$ cat config.mk
export PLATFORM = ihp-sg13g2
export DESIGN_NAME = seg_display_scan
export DESIGN_NICKNAME = d
export VERILOG_FILES = /design/src/rtl/seg_display_scan.sv
export SDC_FILE = /design/constraint.sdc
export NUM_CORES = 1
export LEC_CHECK = 0
export BUFFER_PORTS_ARGS = -buffer_cell sg13g2_buf_1
export CELL_PAD_IN_SITES_DETAIL_PLACEMENT = 0
export CELL_PAD_IN_SITES_GLOBAL_PLACEMENT = 1
export CORE_AREA = 18 18 194 197
export DETAILED_ROUTE_END_ITERATION = 8
export DIE_AREA = 0 0 212 215
export GPL_TIMING_DRIVEN = 1
export HOLD_SLACK_MARGIN = 0.06
export PLACE_DENSITY_LB_ADDON = 0.12
export SLEW_MARGIN = 20
export SYNTH_ARGS = -nofsm -noshare
export SYNTH_HDL_FRONTEND = slang
export SYNTH_SLANG_ARGS = --single-unit
$ cat constraint.sdc
create_clock -name clk -period 2 [get_ports clk]
set_input_delay 0.5 -clock clk [delete_from_list [all_inputs] [get_ports clk]]
set_output_delay 0.5 -clock clk [all_outputs]
set_load 0.05 [all_outputs]
$ cat src/rtl/seg_display_scan.sv
// rtl/seg_display_scan.sv - selects a CPU statistic with a debounced button and scans it onto an 8-digit 7-segment display
module seg_display_scan #(
  parameter int SCAN_DIV        = 17,
  parameter int DEBOUNCE_CYCLES = 1000000
) (
  input  logic        clk,
  input  logic        rst,
  input  logic [31:0] led_data_in,
  input  logic        led_cpu_enable,
  input  logic [31:0] total_cycles,
  input  logic [31:0] uncondi_branch_num,
  input  logic [31:0] condi_branch_num,
  input  logic [31:0] bubble_num,
  input  logic        mode_btn,
  output logic [2:0]  mode,
  output logic [7:0]  seg_an,
  output logic [7:0]  seg_cat
);
  localparam int CW = $clog2(DEBOUNCE_CYCLES + 1);

  typedef enum logic [2:0] {
    M_LED    = 3'd0,
    M_TOTAL  = 3'd1,
    M_UNCOND = 3'd2,
    M_COND   = 3'd3,
    M_BUBBLE = 3'd4
  } mode_t;

  mode_t               state;
  logic                mode_chg;
  logic [SCAN_DIV-1:0] presc;
  logic [2:0]          idx;
  logic [31:0]         disp;
  logic [31:0]         hold;
  logic [31:0]         src;
  logic                btn_s1, btn_s2, stable;
  logic [CW-1:0]       cnt;
  logic                tick, settle, adv;
  logic [3:0]          nib;

  assign tick   = &presc;
  assign settle = (btn_s2 != stable) && (cnt == CW'(DEBOUNCE_CYCLES - 1));
  assign adv    = settle && btn_s2;

  // Synchronizer and debounce; only a settled press (0->1) advances the mode
  always_ff @(posedge clk) begin
    if (rst) begin
      btn_s1 <= 1'b0;
      btn_s2 <= 1'b0;
      stable <= 1'b0;
      cnt    <= '0;
    end else begin
      btn_s1 <= mode_btn;
      btn_s2 <= btn_s1;
      if (btn_s2 == stable) begin
        cnt <= '0;
      end else if (settle) begin
        stable <= btn_s2;
        cnt    <= '0;
      end else begin
        cnt <= cnt + 1'b1;
      end
    end
  end

  always_ff @(posedge clk) begin
    if (rst) begin
      state    <= M_LED;
      mode_chg <= 1'b0;
    end else begin
      mode_chg <= adv;
      if (adv) begin
        case (state)
          M_LED:    state <= M_TOTAL;
          M_TOTAL:  state <= M_UNCOND;
          M_UNCOND: state <= M_COND;
          M_COND:   state <= M_BUBBLE;
          default:  state <= M_LED;
        endcase
      end
    end
  end

  assign mode = state;

  always_comb begin
    src = 32'h0;
    case (state)
      M_LED:    src = hold;
      M_TOTAL:  src = total_cycles;
      M_UNCOND: src = uncondi_branch_num;
      M_COND:   src = condi_branch_num;
      M_BUBBLE: src = bubble_num;
      default:  src = 32'h0;
    endcase
  end

  // Reload only at frame end or right after a mode change so a frame never mixes two samples
  always_ff @(posedge clk) begin
    if (rst) begin
      presc <= '0;
      idx   <= 3'd0;
      disp  <= 32'h0;
      hold  <= 32'h0;
    end else begin
      presc <= presc + 1'b1;
      if (tick) idx <= idx + 3'd1;
      if ((tick && idx == 3'd7) || mode_chg) disp <= src;
      if (led_cpu_enable) hold <= led_data_in;
    end
  end

  assign nib    = disp[{idx, 2'b00} +: 4];
  assign seg_an = ~(8'b1 << idx);

  always_comb begin
    seg_cat = 8'hFF;
    case (nib)
      4'h0: seg_cat[6:0] = 7'h40;
      4'h1: seg_cat[6:0] = 7'h79;
      4'h2: seg_cat[6:0] = 7'h24;
      4'h3: seg_cat[6:0] = 7'h30;
      4'h4: seg_cat[6:0] = 7'h19;
      4'h5: seg_cat[6:0] = 7'h12;
      4'h6: seg_cat[6:0] = 7'h02;
      4'h7: seg_cat[6:0] = 7'h78;
      4'h8: seg_cat[6:0] = 7'h00;
      4'h9: seg_cat[6:0] = 7'h10;
      4'hA: seg_cat[6:0] = 7'h08;
      4'hB: seg_cat[6:0] = 7'h03;
      4'hC: seg_cat[6:0] = 7'h46;
      4'hD: seg_cat[6:0] = 7'h21;
      4'hE: seg_cat[6:0] = 7'h06;
      default: seg_cat[6:0] = 7'h0E;
    endcase
    seg_cat[7] = !(idx == 3'd7 && state != M_LED);
  end
endmodule

==> results.sh <==
export IMPL_clk_pin_slew_ns=0.03
export IMPL_first_global_vias=6059
export IMPL_hold_viol_final=0
export IMPL_place_hpwl_um=24490
export IMPL_drv_slew=0
export IMPL_firstDrtPassIters=4
export IMPL_crit_path_end_kind="primary output"
export IMPL_status="finished, violations left"
export IMPL_clk_latency_ns=0.30
export IMPL_required_ns=1.50
export IMPL_leakage_nw=1047
export IMPL_finalWorstSetupSlack_ns=-0.05348
export IMPL_fin_setup_tns_ns=-0.3159
export IMPL_r2r_start="presc[0]$_SDFF_PP0_"
export IMPL_core_um2=31210
export IMPL_worst_clock_skew_ns=0.004497
export IMPL_violations="max-fanout violations, negative setup slack"
export IMPL_ys_types=32
export IMPL_mostFrequentLayoutCells="246 x buf_1, 111 x tiehi, 108 x dfrbpq_1"
export IMPL_vias_per_cell=5.778
export IMPL_final_instance_count_excl_fill=1019
export IMPL_numCtsBuffers=17
export IMPL_tap_cells=0
export IMPL_ant_nets=0
export IMPL_setup_violations=7
export IMPL_antenna_found_initial=0
export IMPL_clkSinkCount=111
export IMPL_row_count=47
export IMPL_seq_area_frac_synth_pct=44.49
export IMPL_cts_tree="done"
export IMPL_vias=5888
export IMPL_floorplan_die_area_um2=45580
export IMPL_grt_max_degree=17
export IMPL_ir_drop_v=0.007179
export IMPL_grt_overflow=0
export IMPL_drcViolationCount=0
export IMPL_post_route_util_pct=49.56
export IMPL_critPathKind="flip-flop to primary output"
export IMPL_cts_root_buf="buf_8"
export IMPL_cp_max_fo=8
export IMPL_worst_slew_margin_rel_pct=84.92
export IMPL_hold_start="btn_s1$_SDFF_PP0_"
export IMPL_hp_class="flip-flop to flip-flop"
export IMPL_clock_fmax_mhz=487.0
export IMPL_start_kind="flip-flop"
export IMPL_syn_area_um2=12220
export IMPL_drv_cap=0
export IMPL_final_nets=1184
export IMPL_numPortBuffers=182
export IMPL_diodes=0
export IMPL_yosysWarnings=1
export IMPL_drv_fanout=1
export IMPL_syn_area_per_cell_um2=18.00
export IMPL_layout_commonest_cell="buf_1"
export IMPL_grtUsageTotal_pct=8.328
export IMPL_drive_above_1_share_pct=9.715
export IMPL_drt_total_wl_um=28750
export IMPL_wl_per_cell_um=28.21
export IMPL_die_w_um=212
export IMPL_clk_path_buf_depth=2
export IMPL_syn_inst=679
export IMPL_ctsHoldBuffers=0
export IMPL_area_growth_pct=26.54
export IMPL_cts_max_level=4
export IMPL_ios=183
export IMPL_fin_crit_sh_pct=102.7
export IMPL_worstMarginPinSlew_ns=0.3780
export IMPL_first_iter_violations=271
export IMPL_place_gp_congestion=0.5044
export IMPL_start_util_pct=39.16
export IMPL_ys_ff_latch=111
export IMPL_grt_pass1_wl_um=42790
export IMPL_placedCellCount=990
export IMPL_die_height_um=215
export IMPL_final_min_clock_period_ns=2.053
export IMPL_holdWs_ns=0.2635
export IMPL_worstPathArrival_ns=1.55
export IMPL_p_per_area_nw_per_um2=340.7
export IMPL_critPathLaunch="idx[2]$_SDFFE_PP0P_"
export IMPL_rsz0062_at_grt="true"
==> per-stage QoR <==
stage / setup WS, ns / area [µm²] / power, W
final: -0.05348 / 15470 / 0.005270
after global routing: -0.1814 / 15470 / 0.005417
after CTS: -0.06577 / 15370 / 0.005308
after detailed placement: 0.09377 / 14460 / 0.003481
after global placement: 0.1852 / 14460 / 0.003477
after floorplan: 0.03191 / 13030 / 0.003339
==> logic make-up (layout without fill, tap and decap cells) <==
family          Yosys count  in the layout  share of synthesized area, %
simple gates            329            329                         26.10
flops                   111            111                         44.49
compound gates           80             80                         6.521
buf+inv                  74            304                         5.671
mux                      44             44                         12.41
xor+xnor                 40             40                         4.750
other cells               1            111                       0.05938
==> area by class of cell <==
type                       count  area [µm²]
timing repair buffer         276        2257
inverter                      10       56.25
clock buffer                  17       749.3
multi-input combinational    493        6151
sequential                   111        5443
tie                          111       805.6
clock inverter                 1       5.443
fill                        1869       15740
==> worst paths after layout <==
check | to | slack [ns] | depth (start not counted)
worst max-delay path | seg_cat[3] | -0.05 | 8
worst min-delay path | btn_s2$_SDFF_PP0_ | 0.26 | 1
worst max register to register | disp[1]$_SDFFE_PP0P_ | 0.40 | 9
worst min register to register | btn_s2$_SDFF_PP0_ | 0.26 | 1
==> repair_timing <==
action,in CTS,in global routing
resized for setup,23,12
cloned,0,0
setup buffers,9,2
setup endpoints to repair,7,7
endpoints found under the hold margin,0,0
pin swaps,8,12
==> critical path: stages (launching register included) <==
cell and delay [ns]:
dfrbpq_2 0.25, buf_2 0.14, nor2b_2 0.14, nand3b_1 0.11
o21ai_1 0.10, nor2_2 0.13, mux2_1 0.15, a22oi_1 0.11
buf_8 0.12
==> Yosys cell counts, drive strengths merged <==
master	n	area share (%)
nand2b	70	5.2
mux4	36	11
and3	5	0.52
and2	8	0.59
or2	8	0.59
nand2	58	3.4
nor4	3	0.27
tiehi	1	0.059
nand3	16	1.2
nor2b	5	0.37
nand4	14	1.2
xor2	22	2.6
xnor2	18	2.1
inv	10	0.45
a21o	1	0.10
a22oi	35	3.1
and4	2	0.24
dfrbpq	111	44
nand3b	36	3.7
nor2	60	3.6
nor3	44	5.1
a21oi	37	2.8
o21ai	7	0.52
mux2	8	1.2
buf	64	5.2
==> metal layers <==
| layer | global-route usage (%) | routed length, µm |
|---|---|---|
| Metal2 | 22.63 | 16650 |
| Metal3 | 11.81 | 10970 |
| Metal4 | 0.2174 | 1128 |
| Metal5 | 0 | 0 |
==> registers in the layout, summed over array words and instances, names as in the netlist <==
register,count
presc,17
idx,3
hold,32
btn_s2,1
mode_chg,1
disp,32
stable,1
btn_s1,1
mode,3
cnt,20
==> report_power, final <==
group / total [W] / internal (W) / switching [W]
logic: 0.000376 / 0.000205 / 0.000171
clock network: 0.00182 / 0.00120 / 0.000616
registers: 0.00308 / 0.00305 / 0.0000245
Power figures use the tool's default switching activity.
